--- config.mk ---
export PLATFORM = asap7
export DESIGN_NAME = ray_stream_feeder
export DESIGN_NICKNAME = d
export VERILOG_FILES = /design/src/rtl/ray_stream_feeder.sv
export SDC_FILE = /design/constraint.sdc
export NUM_CORES = 1
export LEC_CHECK = 0
export BUFFER_PORTS_ARGS = -buffer_cell BUFx3_ASAP7_75t_R
export CAP_MARGIN = 15
export CORE_ASPECT_RATIO = 0.75
export CORE_MARGIN = 0.75
export CORE_UTILIZATION = 23
export CORNER = TC
export CTS_CLUSTER_SIZE = 40
export DETAILED_ROUTE_END_ITERATION = 7
export GPL_ROUTABILITY_DRIVEN = 0
export PLACE_DENSITY = 0.41
export SYNTH_ARGS = -nofsm -noshare
export SYNTH_HDL_FRONTEND = slang
export SYNTH_SLANG_ARGS = --single-unit
--- constraint.sdc ---
# times in ps, capacitances in fF
create_clock -name clock -period 740 [get_ports clock]
set_clock_uncertainty 5 [all_clocks]
set_input_delay 111 -clock clock [delete_from_list [all_inputs] [get_ports clock]]
set_output_delay 111 -clock clock [all_outputs]
set_load 2 [all_outputs]
--- src/rtl/ray_stream_feeder.sv ---
// ray_stream_feeder
// -----------------
// Frame sequencer between the ray ROM and the ray tracer. Each frame it reads
// num_rays rays from a synchronous ROM of ROM_LAT cycles read latency. A small
// skid buffer absorbs the latency so that downstream backpressure never drops
// or repeats a ray. It then counts shaded pixels coming back from the tracer
// and pulses frame_done when a whole frame has been shaded. In loop mode the
// next frame starts automatically.
//
// Ports
//   clock, reset   system clock; asynchronous active-high reset
//   start          one-cycle pulse, begins a frame when idle
//   loop_mode      1 = restart automatically after every frame
//   num_rays       rays per frame, captured when a start is accepted
//   rom_addr       ROM read address (holds its value between reads)
//   rom_q          ROM read data, 6 components of D_BITS each
//   ray_out        head of the skid buffer, presented to the tracer
//   out_wr_en      ray_out is valid and is written this cycle
//   out_full       tracer input FIFO full
//   pix_wr_en      one shaded pixel returned by the tracer
//   busy           high whenever a frame is in progress
//   frame_done     one-cycle pulse at the end of each frame
//   frame_count    frames completed, wraps at 2^16
//   pix_overflow   sticky flag: a pixel arrived with none outstanding
module ray_stream_feeder #(
    parameter int D_BITS     = 16,
    parameter int ADDR_BITS  = 10,
    parameter int ROM_LAT    = 1,
    parameter int SKID_DEPTH = ROM_LAT + 1
) (
    input  logic                  clock,
    input  logic                  reset,
    input  logic                  start,
    input  logic                  loop_mode,
    input  logic [ADDR_BITS:0]    num_rays,
    output logic [ADDR_BITS-1:0]  rom_addr,
    input  logic [6*D_BITS-1:0]   rom_q,
    output logic [6*D_BITS-1:0]   ray_out,
    output logic                  out_wr_en,
    input  logic                  out_full,
    input  logic                  pix_wr_en,
    output logic                  busy,
    output logic                  frame_done,
    output logic [15:0]           frame_count,
    output logic                  pix_overflow
);

    localparam int RAY_W = 6 * D_BITS;
    localparam int CNT_W = $clog2(SKID_DEPTH + 1);
    // Wide enough for in_flight + buffered and for SKID_DEPTH + 1.
    localparam int OCC_W = $clog2(SKID_DEPTH + ROM_LAT + 2);

    typedef enum logic [1:0] {
        S_IDLE,
        S_FEED,
        S_DRAIN,
        S_WAIT_PIX
    } state_t;

    state_t               state_q, state_d;
    logic [ADDR_BITS:0]   num_rays_q, num_rays_d;
    logic [ADDR_BITS:0]   issue_cnt_q, issue_cnt_d;
    logic [ADDR_BITS:0]   pix_cnt_q, pix_cnt_d;
    logic [ROM_LAT-1:0]   pipe_q, pipe_d;
    logic [CNT_W-1:0]     count_q, count_d;
    logic [ADDR_BITS-1:0] rom_addr_q;
    logic [15:0]          frame_count_q, frame_count_d;
    logic                 pix_overflow_q, pix_overflow_d;

    logic [RAY_W-1:0]     skid_q     [SKID_DEPTH];
    logic [RAY_W-1:0]     skid_d     [SKID_DEPTH];
    logic [RAY_W-1:0]     shift_src  [SKID_DEPTH];

    logic                 issue;
    logic                 pop;
    logic                 wr_en;
    logic                 credit_ok;
    logic                 done_now;
    logic [OCC_W-1:0]     in_flight;
    logic [CNT_W-1:0]     wr_idx;

    // Buffer head leaves when valid and the tracer can take it.
    assign pop   = (count_q != '0) && !out_full;
    // A valid bit leaving the pipe means rom_q carries that read's data now.
    assign wr_en = pipe_q[ROM_LAT-1];

    // Tail slot after this cycle's pop has shifted the buffer down.
    assign wr_idx = count_q - {{(CNT_W-1){1'b0}}, pop};

    // Outstanding reads in the ROM pipe.
    always_comb begin
        in_flight = '0;
        for (int i = 0; i < ROM_LAT; i++) begin
            in_flight = in_flight + {{(OCC_W-1){1'b0}}, pipe_q[i]};
        end
    end

    // A slot freed by a same-cycle pop is reusable immediately, which keeps
    // the stream at one ray per cycle while still never overfilling the buffer.
    assign credit_ok = (in_flight + OCC_W'(count_q)) <
                       (OCC_W'(SKID_DEPTH) + {{(OCC_W-1){1'b0}}, pop});

    // Sequencer next state.
    always_comb begin
        state_d        = state_q;
        num_rays_d     = num_rays_q;
        issue_cnt_d    = issue_cnt_q;
        pix_cnt_d      = pix_cnt_q;
        frame_count_d  = frame_count_q;
        pix_overflow_d = pix_overflow_q;
        issue          = 1'b0;
        done_now       = 1'b0;

        case (state_q)
            S_IDLE: begin
                if (start && (num_rays != '0)) begin
                    num_rays_d  = num_rays;
                    issue_cnt_d = '0;
                    pix_cnt_d   = '0;
                    state_d     = S_FEED;
                end
            end
            S_FEED: begin
                if ((issue_cnt_q < num_rays_q) && credit_ok) begin
                    issue       = 1'b1;
                    issue_cnt_d = issue_cnt_q + 1'b1;
                    if ((issue_cnt_q + 1'b1) == num_rays_q) begin
                        state_d = S_DRAIN;
                    end
                end
            end
            S_DRAIN: begin
                if ((pipe_q == '0) && (count_q == '0)) begin
                    state_d = S_WAIT_PIX;
                end
            end
            S_WAIT_PIX: begin
                if (pix_cnt_q == num_rays_q) begin
                    done_now      = 1'b1;
                    frame_count_d = frame_count_q + 16'd1;
                    if (loop_mode) begin
                        issue_cnt_d = '0;
                        pix_cnt_d   = '0;
                        state_d     = S_FEED;
                    end else begin
                        state_d = S_IDLE;
                    end
                end
            end
            default: state_d = S_IDLE;
        endcase

        // Pixel accounting; a pixel with nothing outstanding is flagged.
        // In the frame-done cycle pix_cnt_q == num_rays_q, so the counter
        // clear above is never overwritten here.
        if (pix_wr_en) begin
            if ((state_q != S_IDLE) && (pix_cnt_q != num_rays_q)) begin
                pix_cnt_d = pix_cnt_q + 1'b1;
            end else begin
                pix_overflow_d = 1'b1;
            end
        end
    end

    always_comb begin
        count_d = count_q;
        case ({wr_en, pop})
            2'b10:   count_d = count_q + 1'b1;
            2'b01:   count_d = count_q - 1'b1;
            default: count_d = count_q;
        endcase
    end

    // ROM valid-bit pipe.
    assign pipe_d[0] = issue;
    for (genvar gi = 1; gi < ROM_LAT; gi++) begin : g_pipe
        assign pipe_d[gi] = pipe_q[gi-1];
    end

    // Skid buffer as a shift-down FIFO: entry 0 is always the head.
    for (genvar gi = 0; gi < SKID_DEPTH; gi++) begin : g_skid
        if (gi < SKID_DEPTH - 1) begin : g_mid
            assign shift_src[gi] = skid_q[gi+1];
        end else begin : g_last
            assign shift_src[gi] = skid_q[gi];
        end
        assign skid_d[gi] = (wr_en && (wr_idx == CNT_W'(gi))) ? rom_q :
                            (pop ? shift_src[gi] : skid_q[gi]);
    end

    // rom_addr follows the issue counter on a read and otherwise holds.
    assign rom_addr = issue ? issue_cnt_q[ADDR_BITS-1:0] : rom_addr_q;

    always_ff @(posedge clock or posedge reset) begin
        if (reset) begin
            state_q        <= S_IDLE;
            num_rays_q     <= '0;
            issue_cnt_q    <= '0;
            pix_cnt_q      <= '0;
            pipe_q         <= '0;
            count_q        <= '0;
            rom_addr_q     <= '0;
            frame_count_q  <= '0;
            pix_overflow_q <= 1'b0;
            for (int i = 0; i < SKID_DEPTH; i++) begin
                skid_q[i] <= '0;
            end
        end else begin
            state_q        <= state_d;
            num_rays_q     <= num_rays_d;
            issue_cnt_q    <= issue_cnt_d;
            pix_cnt_q      <= pix_cnt_d;
            pipe_q         <= pipe_d;
            count_q        <= count_d;
            rom_addr_q     <= rom_addr;
            frame_count_q  <= frame_count_d;
            pix_overflow_q <= pix_overflow_d;
            for (int i = 0; i < SKID_DEPTH; i++) begin
                skid_q[i] <= skid_d[i];
            end
        end
    end

    assign ray_out      = skid_q[0];
    assign out_wr_en    = pop;
    assign busy         = (state_q != S_IDLE);
    assign frame_done   = done_now;
    assign frame_count  = frame_count_q;
    assign pix_overflow = pix_overflow_q;

endmodule

# After elaboration in Yosys (flattened, before gate mapping)
# Index checks and enable logic that the tools add are counted.
# Widths: inputs -> output; s select.
op_classes:
  n_eq_ne: 15
  muxes: 27
  div: 0
  n_addsub: 8
  n_lt_le_gt_ge: 2
  multipliers: 0
  shift: 0
  bitwise_logic: 2
  reduce_logical: 22
ops:
  columns: ["op", "n"]
  rows:
  - ["$mux 96", 3]
  - ["$mux 11", 9]
  - ["$pmux 11 s3", 1]
  - ["$add 11x1->11 const B", 2]
  - ["$eq 11x11->1", 2]
  - ["$pmux 11 s2", 1]
  - ["$add 16x1->16 const B", 1]
  - ["$ne 2x2->1 const B", 6]
  - ["$lt 11x11->1", 1]
  - ["$ne 11x11->1", 1]
  - ["$reduce_bool 11->1", 1]
  - ["$mux 10", 1]
  - ["$mux 2", 5]
  - ["$reduce_and 5->1", 2]
  - ["$pmux 2 s4", 1]
  - ["$reduce_bool 2->1", 4]
  - ["$logic_and 1x1->1", 7]
  - ["$eq 2x1->1 const B", 3]
  - ["$eq 2x2->1 const B", 3]
  - ["$logic_not 2->1", 3]
  - ["$reduce_and 2->1", 3]
  - ["$mux 1", 5]
  - ["$pmux 2 s2", 1]
  - ["$add 1x2->3", 1]
  - ["8 further kinds", 9]
totals:
  latch_bits: 0
  memories: 0
  mem_bits_rw: 0
  mem_bits_ro: 0
  input_bits: 113
  register_bits: 257

# Depth between registers and ports, before layout
# Gate-level depths: netlist of run 1.
logic_depth:
  word_depth: 8
  mapped_depth: 10
  ltp_nobuf: 7

# Least setup slack after synthesis of run 1
# OpenSTA, ideal clock, no wires.
synth_timing:
  path_type: "flip-flop to output port"
  startpoint: "register issue_cnt_q[7]"
  endpoint: "output port rom_addr[3]"
  stages_incl_launch_ff: 11
  path_slack_ps: 275.8
  required_ps: 624.0
  arrival_time_ps: 348.2
  path_cell_list: "DFFASRHQNx1 BUFx2 XOR2x2 OR4x1 AO21x1 AND4x1 OA211x2 BUFx2 BUFx2 NAND2x1 OA21x2"
synth_between:
  elab_chain_len: 5
synth_lines:
  columns: ["element", "line", "rtl"]
  rows:
  - ["from (decl)", "62", "logic [ADDR_BITS:0] issue_cnt_q, issue_cnt_d;"]
  - ["from (signal assigned)", "211", "issue_cnt_q <= issue_cnt_d;"]
  - ["$lt 11x11->1", "124", "if ((issue_cnt_q < num_rays_q) && credit_ok) begin"]
  - ["$logic_and 1x1->1", "124", null]
  - ["$mux 1", "124", null]
  - ["$mux 1", "114", "case (state_q)"]
  - ["$mux 10", "192", "assign rom_addr = issue ? issue_cnt_q[ADDR_BITS-1:0] : rom_addr_q;"]
  - ["to (decl)", "36", "output logic [ADDR_BITS-1:0] rom_addr,"]
# No other way between the ends.

# Worst setup path after layout of run 1
layout_timing:
  startpoint: "register issue_cnt_q[7]"
  endpoint: "output port rom_addr[9]"
# The elaborated chain is that of the path after synthesis.

==> flow_metrics.tcl, run 1 <==
set metrics [dict create \
    outcome "finished clean" \
    io_buffer_count 238 \
    power_frac_seq 0.366 \
    area.growth.synth_to_final_pct 20.8 \
    worst_setup_start_kind "flop" \
    slew_violations 0 \
    worstSetupPathDepth 8 \
    sink_count 257 \
    initial_utilization 0.233 \
    max_cap_viol 0 \
    vias_per_cell 6.73 \
    clkSlewWorstSetupHoldPaths_ps 19 \
    max_clock_freq_mhz 1670 \
    synthDominantAreaCellType "DFFASRHQNx1_ASAP7_75t_R" \
    slew_headroom 0.140 \
    timing.final.crit_share 0.807 \
    cts.repair.resized 0 \
    worst_skew_pair.late_latency_ps 90 \
    final_layout_size_suffix_gt1_frac 0.346 \
    end_kind "primary output" \
    clock_power_share 0.145 \
    synth_cell_type_count 34 \
    power.switching_mw 0.807 \
    ys_seq_elements 257 \
    synthesis.yosys.warnings 1 \
    reg2reg_depth 5 \
    detailed_place_hpwl_mm 3.03 \
    htree_levels 1 \
    pin_count 239 \
    cts_setup_buffers 0 \
    timing.setup.critical_path_class "flop to primary output" \
    finalNetCount 1801 \
    design_power_total_mw 2.23 \
    grt_usage 0.0593 \
    clock_tree.root_cell "BUFx8_ASAP7_75t_R" \
    post_synthesis_cell_count 1251 \
    hold_depth 2 \
    timing.critical_path.slowest_stage_cell "DFFASRHQNx1_ASAP7_75t_R" \
    final_hold_slack_ps 33.6 \
    setup.reg_to_reg.worst_slack_ps 275 \
    drtPass1Iterations 3 \
    ctsHoldBuffers 0 \
    cp.arrival_ps 481 \
    routed_wire_length_per_instance_um 2.40 \
    swShare 0.363 \
    synthDominantCellAreaShare 0.504 \
    worst_slack_ps 143 \
    fin_setup_tns_ps 0 \
    syn-mean-instance-area_um2 0.155 \
    intPower_mw 1.42 \
    seq_area_frac_synth 0.504 \
    critical_path_peak_fanout 28 \
    postRouteWirelength_mm 4.63 \
    number_of_global_route_vias_before_repair 11900 \
    worst-path-buf-inv 1 \
    grt_pass1_wl_mm 7.03 \
    detailedPlace.worstSlack_ps 214 \
    number_of_design_rule_violations_left_after_detail_routing 0 \
    crit_path_max_incr_delay_ps 86 \
    timing.hold.worst.class "primary input to flop" \
    combinationalPowerShare 0.489 \
    cellLeakagePower_nw 154 \
    grt_setup_unrepaired "false" \
    drt.antenna.violating_nets 0 \
    worst_ep_required_time_ps 624 \
    ir_worst_vdd_mv 3.34 \
    tightestPinTransition_ps 275 \
    final.fill_count 3738 \
    ratio_of_total_power_to_cell_area_nw_per_um2 9520 \
    n_antenna_cell 0 \
    dieWidth_um 35.0 \
    grt-ovfl-total 0 \
    tritoncts "built" \
    final-setup-viol-count 0 \
    yosys-top-cells-area "DFFASRHQNx1_ASAP7_75t_R, AOI211x1_ASAP7_75t_R, OA21x2_ASAP7_75t_R" \
    worstPathCellList "XOR2x2, OR4x1, AO21x1, AND4x1, OA211x2, NAND2x1, OA21x2, BUFx3" \
    area_of_the_core_um2 830 \
    min_period_ps 597 \
    die_h_um 26.6 \
    max-clock-path-buffers 3 \
    number_of_drc_violations_after_detailed_routing_iteration_0 229 \
    num_rows 92 \
    tritoncts.num_buffers 17 \
    floorplan.die_area_um2 931 \
    finalHoldViolations 0 \
    largest_net_degree_at_the_start_of_global_routing 107 \
    vias 12962 \
    cp_top_family "compound AO/OA/AOI/OAI gates" \
    syn-cell-area_um2 193 \
]
==> kinds of logic (layout without fill, tap and decap cells) <==
logic type | after synthesis | count (layout) | share of synthesized area
and+or+nand+nor | 321 | 321 | 0.148
AOI/OAI and AO/OA | 378 | 378 | 0.235
buffers and inverters | 242 | 431 | 0.0700
xor gates and xnor gates | 52 | 52 | 0.0432
DFF | 257 | 257 | 0.504
other | 1 | 257 | 0.000226
==> worst paths after layout <==
kind / to / start
max in group asynchronous: shift_src[71]$_DFFE_PP0P_ / reset
worst max-delay path: rom_addr[9] / issue_cnt_q[7]$_DFFE_PP0P_
worst min-delay path: ray_out[1]$_DFFE_PP0P_ / rom_q[1]
worst min register to register: frame_count[15]$_DFFE_PP0P_ / frame_count[15]$_DFFE_PP0P_
min in group asynchronous: shift_src[24]$_DFFE_PP0P_ / reset
worst max register to register: ray_out[93]$_DFFE_PP0P_ / count_q[1]$_DFFE_PP0P_
==> power by group through the flow <==
| stage | clock network (mW) | registers [mW] | logic (mW) |
|---|---|---|---|
| floorplan | 0 | 0.799 | 0.878 |
| CTS | 0.335 | 0.816 | 1.10 |
| detailed placement | 0 | 0.825 | 1.09 |
| finish | 0.323 | 0.813 | 1.09 |
| global placement | 0 | 0.824 | 1.09 |
| global route | 0.348 | 0.827 | 1.16 |
==> cell usage after synthesis, drive strengths merged <==
master,count
AND2,112
AND3,19
AND4,6
AND5,2
AO21,114
AO211,2
AO22,2
AO221,8
AO31,1
AO32,2
AOI21,2
AOI211,99
AOI22,1
BUF,87
DFFASRHQN,257
INV,155
NAND2,126
NOR2,12
NOR3,2
OA21,124
OA211,9
OA22,1
OAI21,13
OR2,7
OR3,19
OR4,12
OR5,4
TIEHI,1
XNOR2,31
XOR2,21
==> state kept, by name, summed over array words and instances, names as in the netlist <==
register,cells
ray_out,96
frame_count,16
issue_cnt_q,11
shift_src,96
count_q,2
rom_addr_q,10
pix_cnt_q,11
num_rays_q,11
pix_overflow,1
state_q,2
pipe_q,1
==> placed cells by master (no fill, tap or decap), drive strengths merged, types with 4 or more instances in the layout <==
master / count
OA21: 124
XNOR2: 31
OR3: 19
AOI211: 99
OR5: 4
AO221: 8
NAND2: 126
AO21: 114
OAI21: 13
INV: 159
XOR2: 21
TIEHI: 257
NOR2: 12
AND2: 112
OR4: 12
AND3: 19
AND4: 6
BUF: 272
OR2: 7
DFFASRHQN: 257
OA211: 9
==> layer usage <==
| metal | track usage | vias up | wire [um] |
|---|---|---|---|
| M7 | 0 | - | 0 |
| M5 | 0.0173 | 2 | 236 |
| M6 | 0 | 0 | 0 |
| M3 | 0.105 | 584 | 1980 |
| M1 | - | 4739 | - |
| M4 | 0.0193 | 183 | 359 |
| M2 | 0.151 | 7454 | 2050 |
==> stage by stage <==
step           utilization  std cells  cell area [um2]
2_1_floorplan            -       1507              205
3_3_place_gp         0.273       1899              227
3_5_place_dp         0.273       1899              227
4_1_cts              0.281       1926              233
5_1_grt              0.281       1927              234
6_report             0.281       1927              234
==> worst register-to-register path, stage by stage (launching register included) <==
cell                     delay [ps]
DFFASRHQNx1_ASAP7_75t_R          77
AO21x2_ASAP7_75t_R               95
INVx4_ASAP7_75t_R               106
BUFx6f_ASAP7_75t_R               74
AOI211x1_ASAP7_75t_R             70
AO21x1_ASAP7_75t_R               30
==> final cells by class <==
cell class,instances,area (um2),area share
Clock buffer,23,5.86,0.0251
Timing Repair Buffer,249,22.7,0.0970
Sequential cell,257,97.4,0.417
Clock inverter,4,0.379,0.00162
Tie cell,257,11.2,0.0481
Multi-Input combinational cell,751,82.4,0.353
Tap cell,231,6.74,0.0288
Inverter,155,6.93,0.0296
No activity file was read; power rests on OpenSTA's default activity.
==> run 2: changes to the inputs <==
- ABC_AREA: default -> 1
- PLACE_DENSITY: 0.41 -> 0.4
- clock period: 740 -> 624 ps (I/O delays scaled with it)
==> run 2 against run 1 <==
Sequential share of layout area rose by 0.29 points. Total power rose by 11%. Core utilization barely moved. Largest power group unchanged.
==> flow_metrics.tcl, run 2 <==
set metrics [dict create \
    seq_area_frac_synth 0.511 \
    detailedPlace.worstSlack_ps 127 \
    area_of_the_core_um2 825 \
    placed_cells_incl_taps 1965 \
    max-clock-path-buffers 3 \
    outcome "finished clean" \
    async_flop_share 1.00 \
    timing.hold.worst.class "primary input to asynchronous set/reset pin" \
    layout.cells.most_common_list "DFFASRHQNx1_ASAP7_75t_R, TIEHIx1_ASAP7_75t_R, INVx1_ASAP7_75t_R" \
    timing.setup.critical_path_class "flop to primary output" \
    worst_skew_pair.late_latency_ps 90 \
    cts.repair.resized 0 \
    synthDominantAreaCellType "DFFASRHQNx1_ASAP7_75t_R" \
    synthFlopType "DFFASRHQNx1_ASAP7_75t_R" \
    clkSlewWorstSetupHoldPaths_ps 16 \
    number_of_global_route_vias_before_repair 12072 \
    ir_worst_vdd_mv 2.38 \
    slew_violations 0 \
    detailed_place_hpwl_mm 3.21 \
    synth.most_common_cell "INVx1_ASAP7_75t_R" \
    fin_setup_tns_ps 0 \
    syn-cell-area_um2 190 \
    tritoncts.num_buffers 17 \
    vias_per_cell 6.67 \
    worst_setup_start_kind "flop" \
    largest_net_degree_at_the_start_of_global_routing 98 \
    setup.reg_to_reg.worst_slack_ps 142 \
    timing.final.crit_share 0.931 \
    slew_headroom 0.139 \
    max_clock_freq_mhz 1720 \
    end_kind "primary output" \
    htree_levels 1 \
    worst_r2r_endpoint "shift_src[92]$_DFFE_PP0P_" \
    syn-mean-instance-area_um2 0.146 \
    tightestPinTransition_ps 275 \
    pin_count 239 \
    post_synthesis_cell_count 1301 \
    reg2reg_depth 7 \
    final.fill_count 3739 \
    number_of_design_rule_violations_left_after_detail_routing 0 \
    sink_count 257 \
    worst_slack_ps 42.8 \
    ys_seq_elements 257 \
    vias 13307 \
    ctsHoldBuffers 0 \
    clock_tree.root_cell "BUFx8_ASAP7_75t_R" \
    final-setup-viol-count 0 \
    die_h_um 26.4 \
    finalNetCount 1866 \
    grt_pass1_wl_mm 7.21 \
    drt.antenna.violating_nets 0 \
    number_of_drc_violations_after_detailed_routing_iteration_0 445 \
    cts_setup_buffers 0 \
    tritoncts "built" \
    dieWidth_um 34.7 \
    max_cap_viol 0 \
    critical_path_peak_fanout 21 \
    postRouteWirelength_mm 4.85 \
    routed_wire_length_per_instance_um 2.43 \
    finish.cell_count_without_fillers 1994 \
    grt_usage 0.0623 \
    grt-ovfl-total 0 \
    area.growth.synth_to_final_pct 21.8 \
    synth_cell_type_count 32 \
    rr_startpoint "count_q[0]$_DFFE_PP0P_" \
    synth.cells.most_frequent "INVx1_ASAP7_75t_R, DFFASRHQNx1_ASAP7_75t_R, NAND2x1_ASAP7_75t_R" \
    floorplan.die_area_um2 918 \
    io_buffer_count 238 \
    initial_utilization 0.231 \
    synthesis.yosys.warnings 1 \
    n_antenna_cell 0 \
    cellLeakagePower_nw 154 \
    min_period_ps 581 \
    yosys-top-cells-area "DFFASRHQNx1_ASAP7_75t_R, AO221x1_ASAP7_75t_R, NAND2x1_ASAP7_75t_R" \
    synthDominantCellAreaShare 0.511 \
    num_rows 92 \
    finalHoldViolations 0 \
    final_hold_slack_ps 5.52 \
    grt_setup_unrepaired "false" \
    worst_ep_required_time_ps 525 \
    ratio_of_total_power_to_cell_area_nw_per_um2 10600 \
    cp.arrival_ps 483 \
    drtPass1Iterations 4 \
    final_layout_size_suffix_gt1_frac 0.252 \
]
## run 2: changes by cell type after synthesis, sizes merged, moves of 26 or more
| cell | delta |
|---|---|
| AND2 | -102 |
| NOR2 | +61 |
| AO21 | -83 |
| INV | +107 |
| OA21 | -26 |
| AO221 | +88 |
| AOI211 | -99 |
| AND3 | +87 |
## run 2: metrics by stage
stage                     total power, mW  utilization  area [um2]
after floorplan                      1.83            -         202
after global placement               2.10        0.273         225
after detailed placement             2.10        0.273         225
after CTS                            2.50        0.281         232
after global routing                 2.58        0.281         232
final                                2.47        0.281         232
## run 2: routing by layer
| layer | share of wire | up-vias | wire length, um | global-route usage |
|---|---|---|---|---|
| M7 | 0 | - | 0 | 0 |
| M4 | 0.058 | 195 | 280 | 0.0141 |
| M5 | 0.042 | 0 | 205 | 0.0166 |
| M3 | 0.46 | 587 | 2250 | 0.120 |
| M2 | 0.44 | 7671 | 2110 | 0.154 |
| M6 | 0 | 0 | 0 | 0 |
| M1 | - | 4854 | - | - |
## run 2: worst max-delay path by stage
stage / endpoint / start / slack (ps) / cells past startpoint
floorplan: count_q[0]$_DFFE_PP0P_ / reset / 179 / 1
global placement: rom_addr[0] / out_full / 128 / 11
detailed placement: rom_addr[0] / out_full / 127 / 11
CTS: rom_addr[0] / state_q[1]$_DFFE_PP0P_ / 31 / 7
global route: rom_addr[0] / state_q[1]$_DFFE_PP0P_ / 11 / 7
finish: rom_addr[0] / state_q[1]$_DFFE_PP0P_ / 43 / 7
## run 2: logic make-up after synthesis
| logic type | Yosys count | synth area share |
|---|---|---|
| and+or+nand+nor | 376 | 0.183 |
| buffers and inverters | 336 | 0.0904 |
| AOI/OAI and AO/OA | 290 | 0.180 |
| DFF | 257 | 0.511 |
| xor gates and xnor gates | 41 | 0.0346 |
| other | 1 | 0.000230 |
## run 2: power by group
group	internal (mW)	switching, mW
Clock	0.199	0.190
Sequential	0.779	0.133
Combinational	0.578	0.592
## run 2: final cells by class
type                       instances  area, um2  area share
timing repair buffer             251       22.5      0.0969
tap                              231       6.74      0.0290
inverter                         262       11.7      0.0504
clock buffer                      21       5.72      0.0246
tie                              257       11.2      0.0484
multi-input combinational        707       75.8       0.327
clock inverter                     8      0.948     0.00408
sequential                       257       97.4       0.420
## run 2: worst max-delay path: stages (launching register included)
cell	delay [ps]
DFFASRHQNx1_ASAP7_75t_R	76
INVx1_ASAP7_75t_R	26
NOR2x1_ASAP7_75t_R	40
INVx1_ASAP7_75t_R	51
NOR2x1_ASAP7_75t_R	96
NAND2x1_ASAP7_75t_R	47
OA21x2_ASAP7_75t_R	31
BUFx3_ASAP7_75t_R	21
==> run 3: changes to the inputs <==
- REMOVE_ABC_BUFFERS: default -> 1
- clock period: 624 -> 690 ps (I/O delays scaled with it)
==> run 3 against run 2 <==
Critical endpoint unchanged. Sequential cell count is the same. Critical path depth is the same. Register-to-register slack gained 67 ps. Routed wire length grew 1.9%. Final cell count grew 0.30%. Hold slack gained 23 ps. Combinational power shrank 9%. First-iteration DRC count shrank 13%.
==> flow_metrics.tcl, run 3 (same netlist as run 2, synthesis figures left out) <==
set metrics [dict create \
    area_of_the_core_um2 825 \
    setup.reg_to_reg.worst_slack_ps 208 \
    slew_violations 0 \
    area.growth.synth_to_final_pct 22.1 \
    finish.cell_count_without_fillers 2000 \
    highest-signal-layer "M5" \
    dieWidth_um 34.7 \
    vias 13524 \
    max_clock_freq_mhz 1700 \
    postRouteWirelength_mm 4.94 \
    tritoncts.num_buffers 17 \
    timing.setup.critical_path_class "flop to primary output" \
    m4_wire_length_um 369 \
    worst_r2r_endpoint "shift_src[91]$_DFFE_PP0P_" \
    largest_net_degree_at_the_start_of_global_routing 98 \
    sink_count 257 \
    m2_length_mm 2.24 \
    hold_depth 2 \
    worst_setup_start_kind "flop" \
    min_from "rom_q[87]" \
    floorplan.die_area_um2 918 \
    cellLeakagePower_nw 155 \
    worst_ep_required_time_ps 582 \
    grt_setup_unrepaired "false" \
    drtPass1Iterations 4 \
    rr_startpoint "count_q[0]$_DFFE_PP0P_" \
    num_rows 92 \
    outcome "finished clean" \
    final_layout_size_suffix_gt1_frac 0.255 \
    number_of_global_route_vias_before_repair 12360 \
    cts.repair.resized 0 \
    timing.hold.worst.class "primary input to flop" \
    routed_wire_length_per_instance_um 2.47 \
    clkSlewWorstSetupHoldPaths_ps 19 \
    wl_m3_mm 2.17 \
    min_period_ps 588 \
    cts_setup_buffers 0 \
    cp.arrival_ps 480 \
    htree_levels 1 \
    placed_cells_incl_taps 1970 \
    finalNetCount 1871 \
    ctsHoldBuffers 0 \
    final-setup-viol-count 0 \
    critical_path_peak_fanout 21 \
    worst_skew_pair.late_latency_ps 88 \
    detailed_place_hpwl_mm 3.21 \
    finalHoldViolations 0 \
    grt_pass1_wl_mm 7.39 \
    tightestPinTransition_ps 220 \
    n_antenna_cell 0 \
    slew_headroom 0.313 \
    ratio_of_total_power_to_cell_area_nw_per_um2 9700 \
    pin_count 239 \
    whs_endpoint "shift_src[87]$_DFFE_PP0P_" \
    vias_per_cell 6.76 \
    grt-ovfl-total 0 \
    max_cap_viol 0 \
    number_of_design_rule_violations_left_after_detail_routing 0 \
    io_buffer_count 238 \
    initial_utilization 0.231 \
    timing.final.crit_share 0.853 \
    tritoncts "built" \
    grt_usage 0.0638 \
    ir_worst_vdd_mv 2.11 \
    clock_tree.root_cell "BUFx8_ASAP7_75t_R" \
    die_h_um 26.4 \
    layout.cells.most_common_list "DFFASRHQNx1_ASAP7_75t_R, TIEHIx1_ASAP7_75t_R, INVx1_ASAP7_75t_R" \
    placedInstanceArea_um2 226 \
    reg2reg_depth 7 \
    drt.antenna.violating_nets 0 \
    final_cell_area_um2 232 \
    number_of_drc_violations_after_detailed_routing_iteration_0 387 \
    max-clock-path-buffers 3 \
    layout.core_utilization 0.282 \
    end_kind "primary output" \
    design_power_total_mw 2.26 \
]
[run 3: changes by cell type in the layout (fill, tap and decap cells not counted), sizes merged]
cell / change
BUF: +10
INV: -3
CKINVDC: -1
[run 3: cell type report]
cell class	count	area (um2)
Clock buffer	26	6.30
Fill cell	3769	592
Tie cell	257	11.2
Clock inverter	4	0.379
Multi-Input combinational cell	707	75.8
Inverter	262	11.6
Sequential cell	257	97.4
Tap cell	231	6.74
Timing Repair Buffer	256	23.0
[run 3: how the worst max path moves through the flow]
| stage | from | to | slack (ps) | cells past startpoint |
|---|---|---|---|---|
| 2_1_floorplan | out_full | shift_src[0]$_DFFE_PP0P_ | -385 | 5 |
| 3_3_place_gp | out_full | rom_addr[0] | 180 | 11 |
| 3_5_place_dp | out_full | rom_addr[0] | 175 | 11 |
| 4_1_cts | state_q[1]$_DFFE_PP0P_ | rom_addr[0] | 91 | 7 |
| 5_1_grt | state_q[1]$_DFFE_PP0P_ | rom_addr[0] | 68 | 7 |
| 6_report | state_q[1]$_DFFE_PP0P_ | rom_addr[0] | 102 | 7 |
[run 3: power by group]
group	total [mW]	internal, mW	switching [mW]
logic	1.07	0.526	0.540
registers	0.828	0.705	0.123
clock network	0.362	0.192	0.170
[run 3: layer usage]
layer,GRT usage,vias to the layer above
M7,0,-
M6,0,0
M5,0.0127,0
M4,0.0201,165
M3,0.116,648
M2,0.166,7846
M1,-,4865
[run 3: through the flow]
step / setup TNS, ps / setup WS (ps) / hold slack [ps]
floorplan: -78256 / -385 / 51.1
global placement: 0 / 180 / 52.8
detailed placement: 0 / 175 / 53.0
CTS: 0 / 90.9 / 20.5
global route: 0 / 68.2 / 20.4
finish: 0 / 102 / 28.7
[run 3: worst max-delay path, stage by stage (launching register included)]
cell and delay [ps]:
DFFASRHQNx1_ASAP7_75t_R 76, INVx1_ASAP7_75t_R 26, NOR2x1_ASAP7_75t_R 40, INVx1_ASAP7_75t_R 53, NOR2x1_ASAP7_75t_R 95, NAND2x1_ASAP7_75t_R 48, OA21x2_ASAP7_75t_R 31, BUFx3_ASAP7_75t_R 20
